**src/rtl/hls_macc_sched.sv**
```systemverilog
// hls_macc_sched: round-robin scheduler sharing one hls_macc core among NREQ requesters, one job at a time.
module hls_macc_sched #(
    parameter int NREQ    = 4,
    parameter int TIMEOUT = 255
) (
    input  logic                 ap_clk,
    input  logic                 ap_rst,
    input  logic [NREQ-1:0]      req_valid,
    input  logic [32*NREQ-1:0]   req_i1,
    input  logic [32*NREQ-1:0]   req_i2,
    input  logic [32*NREQ-1:0]   req_i3,
    input  logic [32*NREQ-1:0]   req_i4,
    input  logic [32*NREQ-1:0]   req_i6,
    output logic [NREQ-1:0]      req_ready,
    output logic [31:0]          core_i1,
    output logic [31:0]          core_i2,
    output logic [31:0]          core_i3,
    output logic [31:0]          core_i4,
    output logic [31:0]          core_i6,
    output logic                 core_start,
    output logic                 core_rst,
    input  logic                 core_done,
    input  logic                 core_ready,
    input  logic [31:0]          core_o1,
    input  logic [31:0]          core_o2,
    input  logic                 core_o1_vld,
    input  logic                 core_o2_vld,
    output logic                 rsp_valid,
    input  logic                 rsp_ready,
    output logic [1:0]           rsp_id,
    output logic [31:0]          rsp_o1,
    output logic [31:0]          rsp_o2,
    output logic [1:0]           rsp_err,
    output logic [15:0]          job_cnt,
    output logic [7:0]           err_cnt
);
    typedef enum logic [1:0] {IDLE, RUN, RESP} state_t;
    state_t state_q, state_d;
    logic [1:0] last_q, gnt_idx;
    logic [7:0] cnt_q;
    logic seen1_q, seen2_q, grant, tmo, unused_ok;

    assign unused_ok  = core_ready;
    assign core_start = state_q == RUN;
    assign rsp_valid  = state_q == RESP;
    assign grant      = state_q == IDLE && |req_valid && !ap_rst;
    assign tmo        = cnt_q == 8'(TIMEOUT - 1);

    // descending scan so the nearest requester after last_q is the one left standing
    always_comb begin
        gnt_idx = last_q;
        for (int k = NREQ; k >= 1; k--)
            gnt_idx = req_valid[last_q + 2'(k)] ? last_q + 2'(k) : gnt_idx;
        req_ready = '0;
        req_ready[gnt_idx] = grant;
        state_d = grant ? RUN
                : (core_start && (core_done || tmo)) ? RESP
                : (rsp_valid && rsp_ready) ? IDLE : state_q;
    end

    always_ff @(posedge ap_clk) begin
        if (ap_rst) begin
            state_q  <= IDLE;
            last_q   <= 2'd3;
            cnt_q    <= '0;
            seen1_q  <= 1'b0;
            seen2_q  <= 1'b0;
            core_rst <= 1'b1;
            core_i1  <= '0;
            core_i2  <= '0;
            core_i3  <= '0;
            core_i4  <= '0;
            core_i6  <= '0;
            rsp_id   <= '0;
            rsp_o1   <= '0;
            rsp_o2   <= '0;
            rsp_err  <= '0;
            job_cnt  <= '0;
            err_cnt  <= '0;
        end else begin
            state_q  <= state_d;
            core_rst <= core_start && !core_done && tmo;
            if (grant) begin
                last_q  <= gnt_idx;
                rsp_id  <= gnt_idx;
                core_i1 <= req_i1[{gnt_idx, 5'd0} +: 32];
                core_i2 <= req_i2[{gnt_idx, 5'd0} +: 32];
                core_i3 <= req_i3[{gnt_idx, 5'd0} +: 32];
                core_i4 <= req_i4[{gnt_idx, 5'd0} +: 32];
                core_i6 <= req_i6[{gnt_idx, 5'd0} +: 32];
                cnt_q   <= '0;
                seen1_q <= 1'b0;
                seen2_q <= 1'b0;
                rsp_err <= '0;
                rsp_o1  <= '0;
                rsp_o2  <= '0;
            end
            if (core_start) begin
                cnt_q <= cnt_q + 8'd1;
                if (core_o1_vld) begin
                    rsp_o1  <= core_o1;
                    seen1_q <= 1'b1;
                end
                if (core_o2_vld) begin
                    rsp_o2  <= core_o2;
                    seen2_q <= 1'b1;
                end
                // done wins over a timeout landing in the same cycle
                if (core_done)
                    rsp_err <= {!(seen1_q || core_o1_vld) || !(seen2_q || core_o2_vld), 1'b0};
                else if (tmo) begin
                    rsp_err <= 2'b01;
                    rsp_o1  <= '0;
                    rsp_o2  <= '0;
                end
            end
            if (rsp_valid && rsp_ready) begin
                job_cnt <= job_cnt + 16'd1;
                if (|rsp_err && err_cnt != 8'hff)
                    err_cnt <= err_cnt + 8'd1;
            end
        end
    end
endmodule

```
**config.mk**
```make
export PLATFORM = ihp-sg13g2
export DESIGN_NAME = hls_macc_sched
export DESIGN_NICKNAME = d
export VERILOG_FILES = /design/src/rtl/hls_macc_sched.sv
export SDC_FILE = /design/constraint.sdc
export NUM_CORES = 1
export LEC_CHECK = 0
export BUFFER_PORTS_ARGS = -buffer_cell sg13g2_buf_2
export CAP_MARGIN = 20
export CORE_AREA = 18 18 317 320
export CTS_CLUSTER_DIAMETER = 40
export DETAILED_ROUTE_END_ITERATION = 6
export DIE_AREA = 0 0 335 338
export GPL_ROUTABILITY_DRIVEN = 0
export GPL_TIMING_DRIVEN = 0
export PLACE_DENSITY_LB_ADDON = 0.3
export SLEW_MARGIN = 40
export SYNTH_ARGS = -nofsm -noshare
export SYNTH_HDL_FRONTEND = slang
export SYNTH_SLANG_ARGS = --single-unit
```
**constraint.sdc**
```tcl
create_clock -name ap_clk -period 1.2 [get_ports ap_clk]
set_input_delay 0.12 -clock ap_clk [delete_from_list [all_inputs] [get_ports ap_clk]]
set_output_delay 0.12 -clock ap_clk [all_outputs]
set_load 0.03 [all_outputs]
```
==> results of run 1 <==
[path summary, 6_finish.rpt]
kind	end	slack [ps]	startpoint	cells past startpoint
setup / recovery	core_i3[21]	-620	last_q[0]	16
hold / removal	core_i3[7]	20	req_i3[71]	3
setup reg to reg	core_i3[21]	-620	last_q[0]	16
hold reg to reg	rsp_o1[2]	300	rsp_o1[2]	2
[final cells by class]
type | instances | share of cell area [%]
multi-input combinational | 1517 | 25.7
sequential | 267 | 19.5
inverter | 169 | 1.40
clock inverter | 38 | 0.394
buffer | 233 | 7.60
clock buffer | 115 | 7.37
antenna | 1 | 0.00810
tie | 267 | 2.88
timing repair buffer | 1736 | 35.2
[registers in the layout, summed over array words and instances, names as in the netlist, 2 cells and up]
| signal | count |
|---|---|
| err_cnt | 8 |
| core_i2 | 32 |
| rsp_o2 | 32 |
| core_i1 | 32 |
| last_q | 2 |
| rsp_id | 2 |
| state_q | 2 |
| rsp_o1 | 32 |
| core_i6 | 32 |
| rsp_err | 2 |
| job_cnt | 16 |
| core_i4 | 32 |
| core_i3 | 32 |
| cnt_q | 8 |
[cell usage after synthesis]
library cell and count:
and2_1 8, nor3_1 5, nor2_1 44, nand2_1 87, nor2b_1 4, buf_4 81, a21oi_2 233, or3_1 3
a21oi_1 169, and4_1 1, or4_1 1, nand4_1 8, or2_1 4, tiehi 1, nor3_2 3, xnor2_1 7
buf_2 58, buf_1 24, inv_1 167, a221oi_1 161, and3_1 165, inv_2 2, buf_8 49, nand2b_1 4
mux2_1 1, nand2b_2 1, a21o_1 162, nor2_2 6, and3_2 2, nor4_1 1, o21ai_1 336, xor2_1 17
buf_16 46, nor4_2 1, nand3_1 78, a22oi_1 1, nand3b_1 3, nor2b_2 1, dfrbpq_1 267
[stage by stage]
step	hold slack [ps]	area, um2	setup TNS [ps]	util, %	power, W
after global placement	286	46900	-29370	52.7	0.0239
final	23.4	67200	-85700	75.4	0.0472
after global routing	-140	67200	-97250	75.4	0.0484
after detailed placement	293	48600	-246130	54.5	0.0246
after floorplan	206	38200	0	-	0.0203
after CTS	0.198	63100	-62840	70.8	0.0455
[kinds of logic (layout without fill, tap and decap cells)]
group                     Yosys count  in the layout  share of synthesized area [%]
AOI/OAI and AO/OA                1062           1062                           34.1
buffers and inverters             427           2291                           16.7
other                               1            268                         0.0200
xor gates and xnor gates           24             24                          0.961
DFF                               267            267                           36.1
muxes                               1              1                         0.0501
and+or+nand+nor                   430            430                           12.1
[worst register-to-register path, stage delays in order, from the launching register on]
cell and delay (ps):
dfrbpq_2 180, buf_8 80, nand2b_2 130, buf_2 90, a22oi_1 80, o21ai_1 110, buf_8 110, buf_8 70
buf_8 70, buf_16 80, buf_16 90, buf_16 70, buf_16 70, buf_16 80, buf_2 80, a221oi_1 200
a21oi_1 110
[timing repair]
item                                    4_1_cts  5_1_grt
hold endpoints to repair                    153       58
pin swaps                                   163      209
endpoints found under the setup margin      246      257
setup buffers                               133      114
hold buffers                                208      120
gates resized for setup                     615      238
[routing by layer]
layer | global-route usage [%] | wire length [um] | up-vias
Metal5 | 0.220 | 1450 | -
Metal3 | 28.7 | 74100 | 2364
Metal4 | 2.39 | 21200 | 122
Metal1 | - | - | 12193
Metal2 | 43.1 | 80600 | 13477
[where the power goes]
group	switching [W]	internal (W)
sequential	0.000466	0.0135
combinational	0.00738	0.00787
clock	0.00474	0.0133
total	0.0126	0.0346
==> metrics.txt, run 1 <==
status=finished with violations; failing checks=fanout limit, setup timing; Post-Synthesis Cells=2,212; CTS tree=built; hpwl dp=127,000 um; drt total wl=177,000 um; worst setup margin=-617 ps; Core Area=0.0892 mm2; Die H=338 um; number of cells after detailed placement=3,672; IO buf count=967; largest net degree at the start of global routing=17; Slowest cell on crit path=a221oi_1; area of the multi-input gates=0.0172 mm2; cell chain of the critical path=buf_8 > nand2b_2 > buf_2 > a22oi_1 > o21ai_1 > buf_8 > buf_8 > buf_8 > buf_16 > buf_16 > buf_16 > buf_16 > buf_16 > buf_2 > a221oi_1 > a21oi_1; critical path type=reg -> reg; Area growth syn-to-layout=85.5%; row count=79; post-synth cell types=39; syn_area_per_cell=16.4 um2; Fmax=550 MHz; critical path's top delay family=buffers and inverters; All-Layer GR Usage=18.2%; crit path buf inv count=11; Clock transition at path regs=20 ps; FILL cells=3,419; pre-CTS setup slack=-1440 ps; Setup violations, final=247; Post-Syn Area=0.0362 mm2; root buffer cell=buf_16; initial cell density of the core=40.6%; Worst-Skew Late Latency=360 ps; Crit Path Max Fanout=8; most used cell along the critical path=buf_16; initial drt markers=3,162; CP endpoint kind=flip-flop; sequential cell area=0.0131 mm2; Worst EP required=1410 ps; initial antenna violation count=2; clk sinks=267; Tapcells=0; Worst-Margin Slew=439 ps; commonest non-fill, non-tap cell in the layout=buf_2; final count of pins violating max slew=0; largest cells by area after synthesis=dfrbpq_1 36%, a21oi_2 9.3%, o21ai_1 8.4%; post-route ant nets=0; Clock Path Buffers=3; first-pass GRT wire length=222,000 um; register area share after synthesis=36.1%; most frequent cells in the layout=1,074 x buf_2, 336 x o21ai_1, 328 x dlygate4sd3_1; Num CTS Buffers=90; # nets final=4,996; CP Launch Type=flip-flop; Die Wd=335 um; vias per inst=6.48; Max-slew headroom=82.5%; Post-Route Skew=40.3 ps; max-cap check violation count=0; slowest cell delay on critical path=200 ps; RSZ-0062 raised after global routing=true; DRC viols=0; Critical Path AT=2030 ps; H-Tree Depth=4; HP Class=in -> reg; cell area power density=703 mW/mm2; die area=0.113 mm2; I/O pin cnt=974; Yosys top cell by area=dfrbpq_1; Period minus WS final=1820 ps; TritonRoute pass-1 iters=5; final cell count without fillers=4,343; Leak=2280 nW; gr ovfl total=0; share of cells above drive strength 1=43.6%; Hold Vio Cnt, Final=0; Ys Warns=1; max-fanout violation count=1; WL/cell=40.9 um; vias in the first global route=24,799; VDD IR max=20.6 mV; Synth top area share=36.1%; #FFs+latches synth=267; Final Cycle Share=151%; Via Count=28,156
Note: power is estimated with default switching activity, not from simulation.
==> run 2: changes to the inputs <==
--- a/config.mk
+++ b/config.mk
@@ -8,12 +8,13 @@
 export BUFFER_PORTS_ARGS = -buffer_cell sg13g2_buf_2
 export CAP_MARGIN = 20
 export CORE_AREA = 18 18 317 320
-export CTS_CLUSTER_DIAMETER = 40
 export DETAILED_ROUTE_END_ITERATION = 6
 export DIE_AREA = 0 0 335 338
 export GPL_ROUTABILITY_DRIVEN = 0
 export GPL_TIMING_DRIVEN = 0
+export HOLD_SLACK_MARGIN = 0.1
 export PLACE_DENSITY_LB_ADDON = 0.3
+export SKIP_CTS_REPAIR_TIMING = 1
 export SLEW_MARGIN = 40
 export SYNTH_ARGS = -nofsm -noshare
 export SYNTH_HDL_FRONTEND = slang
==> run 2 against run 1 <==
- the flow finishes with violations (setup timing)
- non-clock buffer count decreased by 115
- global-route usage decreased by 1.8 points
- register-to-register slack improved by 220 ps
- utilization decreased by 8.7 points
- cell area decreased by 12%
- via count decreased by 7.5%
- hold slack improved by 87 ps
- critical path type is now reg -> out
- largest cell class unchanged
- largest power group is now sequential cells
==> metrics.txt, run 2 (synthesis gave the netlist of run 1 again) <==
CP Launch Point=last_q[0] (unchanged); Clock Path Buffers=3 (unchanged); Tapcells=0 (unchanged); Hold Vio Cnt, Final=0 (unchanged); Metal2 wire length=74,700 um (was 80,600 um); switching portion of total power=28.7% (was 26.7%); share of power burned in registers=38.6% (was 29.5%); Period minus WS final=1660 ps (was 1820 ps); Max-slew headroom=82.3% (was 82.5%); VDD IR max=19.7 mV (was 20.6 mV); RSZ-0062 raised after global routing=true (unchanged); Worst EP required=1080 ps (was 1410 ps); critical path type=reg -> out (was reg -> reg); die area=0.113 mm2 (unchanged); Comb pwr share=36.0% (was 32.3%); reg-to-reg slack, setup=-400 ps (was -620 ps); Num CTS Buffers=43 (was 90); max-fanout violation count=0 (was 1); FF-to-FF End=core_i1[20] (was core_i3[21]); Clock Power Share=25.5% (was 38.2%); setup tns final=-58,930 ps (was -85,700 ps); WL Metal3=71,900 um (was 74,100 um); share of cells above drive strength 1=41.0% (was 43.6%); Die Wd=335 um (unchanged); clk sinks=267 (unchanged); CP Depth=11 (was 16); Critical Path AT=1540 ps (was 2030 ps); CP Launch Type=flip-flop (unchanged); total power=0.0360 W (was 0.0472 W); worst reg2reg path depth=12 (was 16); DP Area=0.0486 mm2 (unchanged); first-pass GRT wire length=200,000 um (was 222,000 um); Clock transition at path regs=30 ps (was 20 ps); Metal4 WL=14,800 um (was 21,200 um); Int Power=0.0257 W (was 0.0346 W); Die H=338 um (unchanged); critical path's top delay family=buffers and inverters (unchanged); Area growth syn-to-layout=64.0% (was 85.5%); largest net degree at the start of global routing=9 (was 17); commonest non-fill, non-tap cell in the layout=buf_2 (unchanged); cell chain of the critical path=buf_8 > nand2b_2 > nand3_1 > buf_8 > buf_8 > buf_16 > buf_16 > buf_8 > and2_2 > nor3_2 > buf_8 (was buf_8 > nand2b_2 > buf_2 > a22oi_1 > o21ai_1 > buf_8 > buf_8 > buf_8 > buf_16 > buf_16 > buf_16 > buf_16 > buf_16 > buf_2 > a221oi_1 > a21oi_1); drt total wl=163,000 um (was 177,000 um); most used cell along the critical path=buf_8 (was buf_16); crit path capture=req_ready[3] (was core_i3[21]); H-Tree Depth=3 (was 4); Core Area=0.0892 mm2 (unchanged); Final Cycle Share=138% (was 151%); status=finished with violations (unchanged); gr ovfl total=0 (unchanged); Via Count=26,049 (was 28,156); most frequent cells in the layout=1,078 x buf_2, 340 x dlygate4sd3_1, 336 x o21ai_1 (was 1,074 x buf_2, 336 x o21ai_1, 328 x dlygate4sd3_1); DRC viols=0 (unchanged); Leak=2490 nW (was 2280 nW); Slowest cell on crit path=dfrbpq_2 (was a221oi_1); TritonRoute pass-1 iters=7 (was 5); CP endpoint kind=primary output (was flip-flop); reg2reg start=last_q[0] (unchanged); I/O pin cnt=974 (unchanged); HP Class=in -> reg (unchanged); Crit Path Max Fanout=8 (unchanged); Setup violations, final=241 (was 247); row count=79 (unchanged); root buffer cell=buf_16 (unchanged); vias per inst=6.32 (was 6.48); initial cell density of the core=40.6% (unchanged); Net Switching=0.0103 W (was 0.0126 W); post-route cell area=0.0594 mm2 (was 0.0672 mm2); CTS tree=built (unchanged); max-cap check violation count=0 (unchanged); post-route ant nets=0 (unchanged); WL/cell=39.4 um (was 40.9 um); vias in the first global route=22,464 (was 24,799); initial drt markers=2,618 (was 3,162); IO buf count=967 (unchanged); hpwl dp=127,000 um (unchanged); # nets final=4,834 (was 4,996); initial antenna violation count=1 (was 2); crit path buf inv count=7 (was 11); failing checks=setup timing (was fanout limit, setup timing); Fmax=604 MHz (was 550 MHz); Post-Route Skew=6.97 ps (was 40.3 ps); cell area power density=606 mW/mm2 (was 703 mW/mm2); worst setup margin=-456 ps (was -617 ps); Worst-Skew Late Latency=280 ps (was 360 ps); All-Layer GR Usage=16.4% (was 18.2%); Ant. Diodes=0 (was 1); final count of pins violating max slew=0 (unchanged); slowest cell delay on critical path=190 ps (was 200 ps); Worst-Margin Slew=443 ps (was 439 ps)
run 2: changes by cell type in the layout (fill, tap and decap cells not counted), sizes merged:
cell / before / now
inv: 207 / 169
antennanp: 1 / 0
buf: 1756 / 1564
dlygate4sd3: 328 / 340
run 2: worst min-delay path by stage:
stage	from	endpoint	cells past startpoint
2_1_floorplan	core_done	rsp_err[0]	1
3_3_place_gp	rsp_o1[30]	rsp_o1[30]	2
3_5_place_dp	rsp_o1[22]	rsp_o1[22]	2
4_1_cts	core_o1[7]	rsp_o1[7]	3
5_1_grt	req_i4[49]	core_i4[17]	3
6_report	req_i3[71]	core_i3[7]	3
run 2: power by group through the flow:
| stage | registers, W | logic [W] | clock network [W] |
|---|---|---|---|
| after floorplan | 0.0148 | 0.00542 | 0 |
| after global placement | 0.0139 | 0.0100 | 0 |
| after detailed placement | 0.0139 | 0.0107 | 0 |
| after CTS | 0.0139 | 0.0107 | 0.00916 |
| after global routing | 0.0140 | 0.0136 | 0.00952 |
| final | 0.0139 | 0.0130 | 0.00917 |
run 2: area by class of cell:
type	instances	area, um2
fillers	4221	29700
repair buffers	1597	18700
multi-input cells	1517	17100
flip-flops and latches	267	13100
plain buffers	257	5380
clock buffers	50	2270
tie cells	267	1940
inverters	169	924
run 2: layer usage:
layer	share of wire (%)	vias to the layer above	track usage, %
Metal2	46	12415	38.4
Metal3	44	1775	27.6
Metal5	0.67	-	0.0754
Metal4	9.1	84	0.748
Metal1	-	11775	-
run 2: worst register-to-register path, stage by stage (launching register included):
cell	delay (ps)
dfrbpq_2	190
buf_8	80
buf_1	90
buf_1	90
nor3_2	50
buf_8	100
buf_8	90
buf_8	100
buf_8	90
buf_2	120
a21o_1	130
a221oi_1	220
a21oi_2	120
run 2: metrics by stage:
stage / util [%] / instances / hold WS, ps / setup WS [ps]
finish: 66.7 / 4124 / 110 / -456
global route: 66.7 / 4124 / 90.1 / -599
CTS: 57.0 / 3722 / -66.3 / -1830
detailed placement: 54.5 / 3672 / 293 / -1440
global placement: 52.7 / 3445 / 286 / -390
floorplan: - / 2478 / 206 / 7.16
==> run 3: changes to the inputs <==
--- a/config.mk
+++ b/config.mk
@@ -13,7 +13,8 @@
 export GPL_ROUTABILITY_DRIVEN = 0
 export GPL_TIMING_DRIVEN = 0
 export HOLD_SLACK_MARGIN = 0.1
-export PLACE_DENSITY_LB_ADDON = 0.3
+export MAX_ROUTING_LAYER = Metal4
+export PLACE_DENSITY = 0.71
 export SKIP_CTS_REPAIR_TIMING = 1
 export SLEW_MARGIN = 40
 export SYNTH_ARGS = -nofsm -noshare
==> run 3 against run 2 <==
- the flow still finishes with violations (setup timing)
- die area did not move
- routed wire length is 1.6% higher
- global-route usage up 6.7 points
- setup slack worse by 8.8 ps
- utilization is 0.54 points higher
- clock power about the same
- fmax shrank 0.53%
- via count up 2.3%
- critical endpoint is now req_ready[2]
- largest power group unchanged
==> metrics.txt, run 3 (synthesis gave the netlist of run 1 again) <==
status=finished with violations (unchanged); failing checks=setup timing (unchanged); initial drt markers=2,877 (was 2,618); CP endpoint kind=primary output (unchanged); die area=0.113 mm2 (unchanged); Int Power=0.0259 W (was 0.0257 W); Clock Path Buffers=3 (unchanged); Core Area=0.0892 mm2 (unchanged); Worst-Skew Late Latency=280 ps (about the same); Worst EP required=1080 ps (about the same); hpwl dp=130,000 um (was 127,000 um); gr ovfl total=0 (unchanged); Clock transition at path regs=30 ps (about the same); final cell count without fillers=4,130 (was 4,124); initial antenna violation count=1 (unchanged); vias in the first global route=23,073 (was 22,464); Max-slew headroom=84.5% (was 82.3%); Die H=338 um (unchanged); commonest non-fill, non-tap cell in the layout=buf_2 (unchanged); CTS tree=built (unchanged); sequential cell area=0.0131 mm2 (about the same); initial cell density of the core=40.6% (unchanged); WL/cell=40.0 um (was 39.4 um); Net Switching=0.0105 W (was 0.0103 W); DRC viols=0 (unchanged); Setup violations, final=239 (was 241); vias per inst=6.45 (was 6.32); Period minus WS final=1660 ps (about the same); Fmax=601 MHz (was 604 MHz); Num CTS Buffers=43 (unchanged); All-Layer GR Usage=23.1% (was 16.4%); max-fanout violation count=0 (unchanged); largest net degree at the start of global routing=9 (unchanged); drt total wl=165,000 um (was 163,000 um); cell area power density=608 mW/mm2 (was 606 mW/mm2); worst setup margin=-465 ps (was -456 ps); Final Cycle Share=139% (was 138%); VDD IR max=12.1 mV (was 19.7 mV); root buffer cell=buf_16 (unchanged); row count=79 (unchanged); I/O pin cnt=974 (unchanged); most frequent cells in the layout=1,063 x buf_2, 336 x o21ai_1, 336 x dlygate4sd3_1 (was 1,078 x buf_2, 340 x dlygate4sd3_1, 336 x o21ai_1); CP Launch Type=flip-flop (unchanged); clk sinks=267 (unchanged); Critical Path AT=1540 ps (about the same); RSZ-0062 raised after global routing=true (unchanged); FILL cells=4,116 (was 4,221); Hold Vio Cnt, Final=0 (unchanged); Leak=2490 nW (about the same); total power=0.0364 W (was 0.0360 W); number of cells after detailed placement=3,672 (unchanged); area of the multi-input gates=0.0171 mm2 (about the same); Clock Power Share=25.3% (was 25.5%); IO buf count=967 (unchanged); Post-Route Skew=11.3 ps (was 6.97 ps); final count of pins violating max slew=0 (unchanged); post-route ant nets=0 (unchanged); Comb pwr share=36.6% (was 36.0%); switching portion of total power=28.7% (about the same); Crit Path Max Fanout=7 (was 8); # nets final=4,839 (was 4,834); TritonRoute pass-1 iters=5 (was 7); share of power burned in registers=38.1% (was 38.6%); max-cap check violation count=0 (unchanged); Tapcells=0 (unchanged); Worst-Margin Slew=389 ps (was 443 ps); Via Count=26,655 (was 26,049); first-pass GRT wire length=205,000 um (was 200,000 um); Area growth syn-to-layout=65.4% (was 64.0%); HP Class=in -> reg (unchanged); Die Wd=335 um (unchanged); share of cells above drive strength 1=40.8% (was 41.0%); critical path type=reg -> out (unchanged); H-Tree Depth=3 (unchanged)
==> run 3: changes by cell type in the layout (fill, tap and decap cells not counted), sizes merged <==
cell and delta:
antennanp +1, buf +9, dlygate4sd3 -4
==> run 3: through the flow <==
stage	hold WS (ps)	TNS, ps	util [%]	worst slack, ps	instance area, um2
after floorplan	206	0	-	7.16	38200
final	134	-63540	67.2	-465	59900
after global placement	287	-32820	52.7	-421	46900
after CTS	-43.6	-236090	57.0	-1780	50900
after detailed placement	292	-242400	54.5	-1590	48600
after global routing	96.7	-84650	67.2	-627	59900
==> run 3: power by group through the flow <==
stage          logic, W  clock network (W)  registers [W]
5_1_grt          0.0140            0.00953         0.0139
4_1_cts          0.0108            0.00918         0.0138
3_5_place_dp     0.0107                  0         0.0139
3_3_place_gp     0.0101                  0         0.0139
2_1_floorplan   0.00542                  0         0.0148
6_report         0.0133            0.00920         0.0139
==> run 3: final cells by class <==
type / count / area share (%)
inverter: 169 / 1.54
antenna: 1 / 0.00908
sequential: 267 / 21.8
clock buffer: 50 / 3.78
buffer: 255 / 9.17
tie: 267 / 3.23
multi-input combinational: 1517 / 28.6
timing repair buffer: 1604 / 31.8
==> run 3: routing by layer <==
metal / part of all wire [%] / routed length (um) / GRT usage (%) / up-vias
Metal1: - / - / - / 11799
Metal2: 46 / 75800 / 39.5 / 12924
Metal3: 44 / 72100 / 27.3 / 1932
Metal4: 10 / 17200 / 1.45 / 0
Metal5: 0 / 0 / - / -
==> run 3: worst paths after layout <==
path,depth (start not counted),end,slack (ps),from
worst max-delay path,12,req_ready[2],-460,last_q[0]
worst min-delay path,3,core_i1[28],130,req_i1[92]
worst max register to register,16,core_i4[3],-450,last_q[0]
worst min register to register,2,rsp_o2[31],300,rsp_o2[31]
==> run 3: worst max-delay path, cell delays in order, from the launching register on <==
cell and delay, ps:
dfrbpq_2 200, buf_8 80, nand2b_2 100, a21o_1 120, nand3_1 100, buf_4 110
buf_16 70, buf_16 70, buf_16 70, buf_16 70, buf_16 70, nor3_2 100
buf_8 110
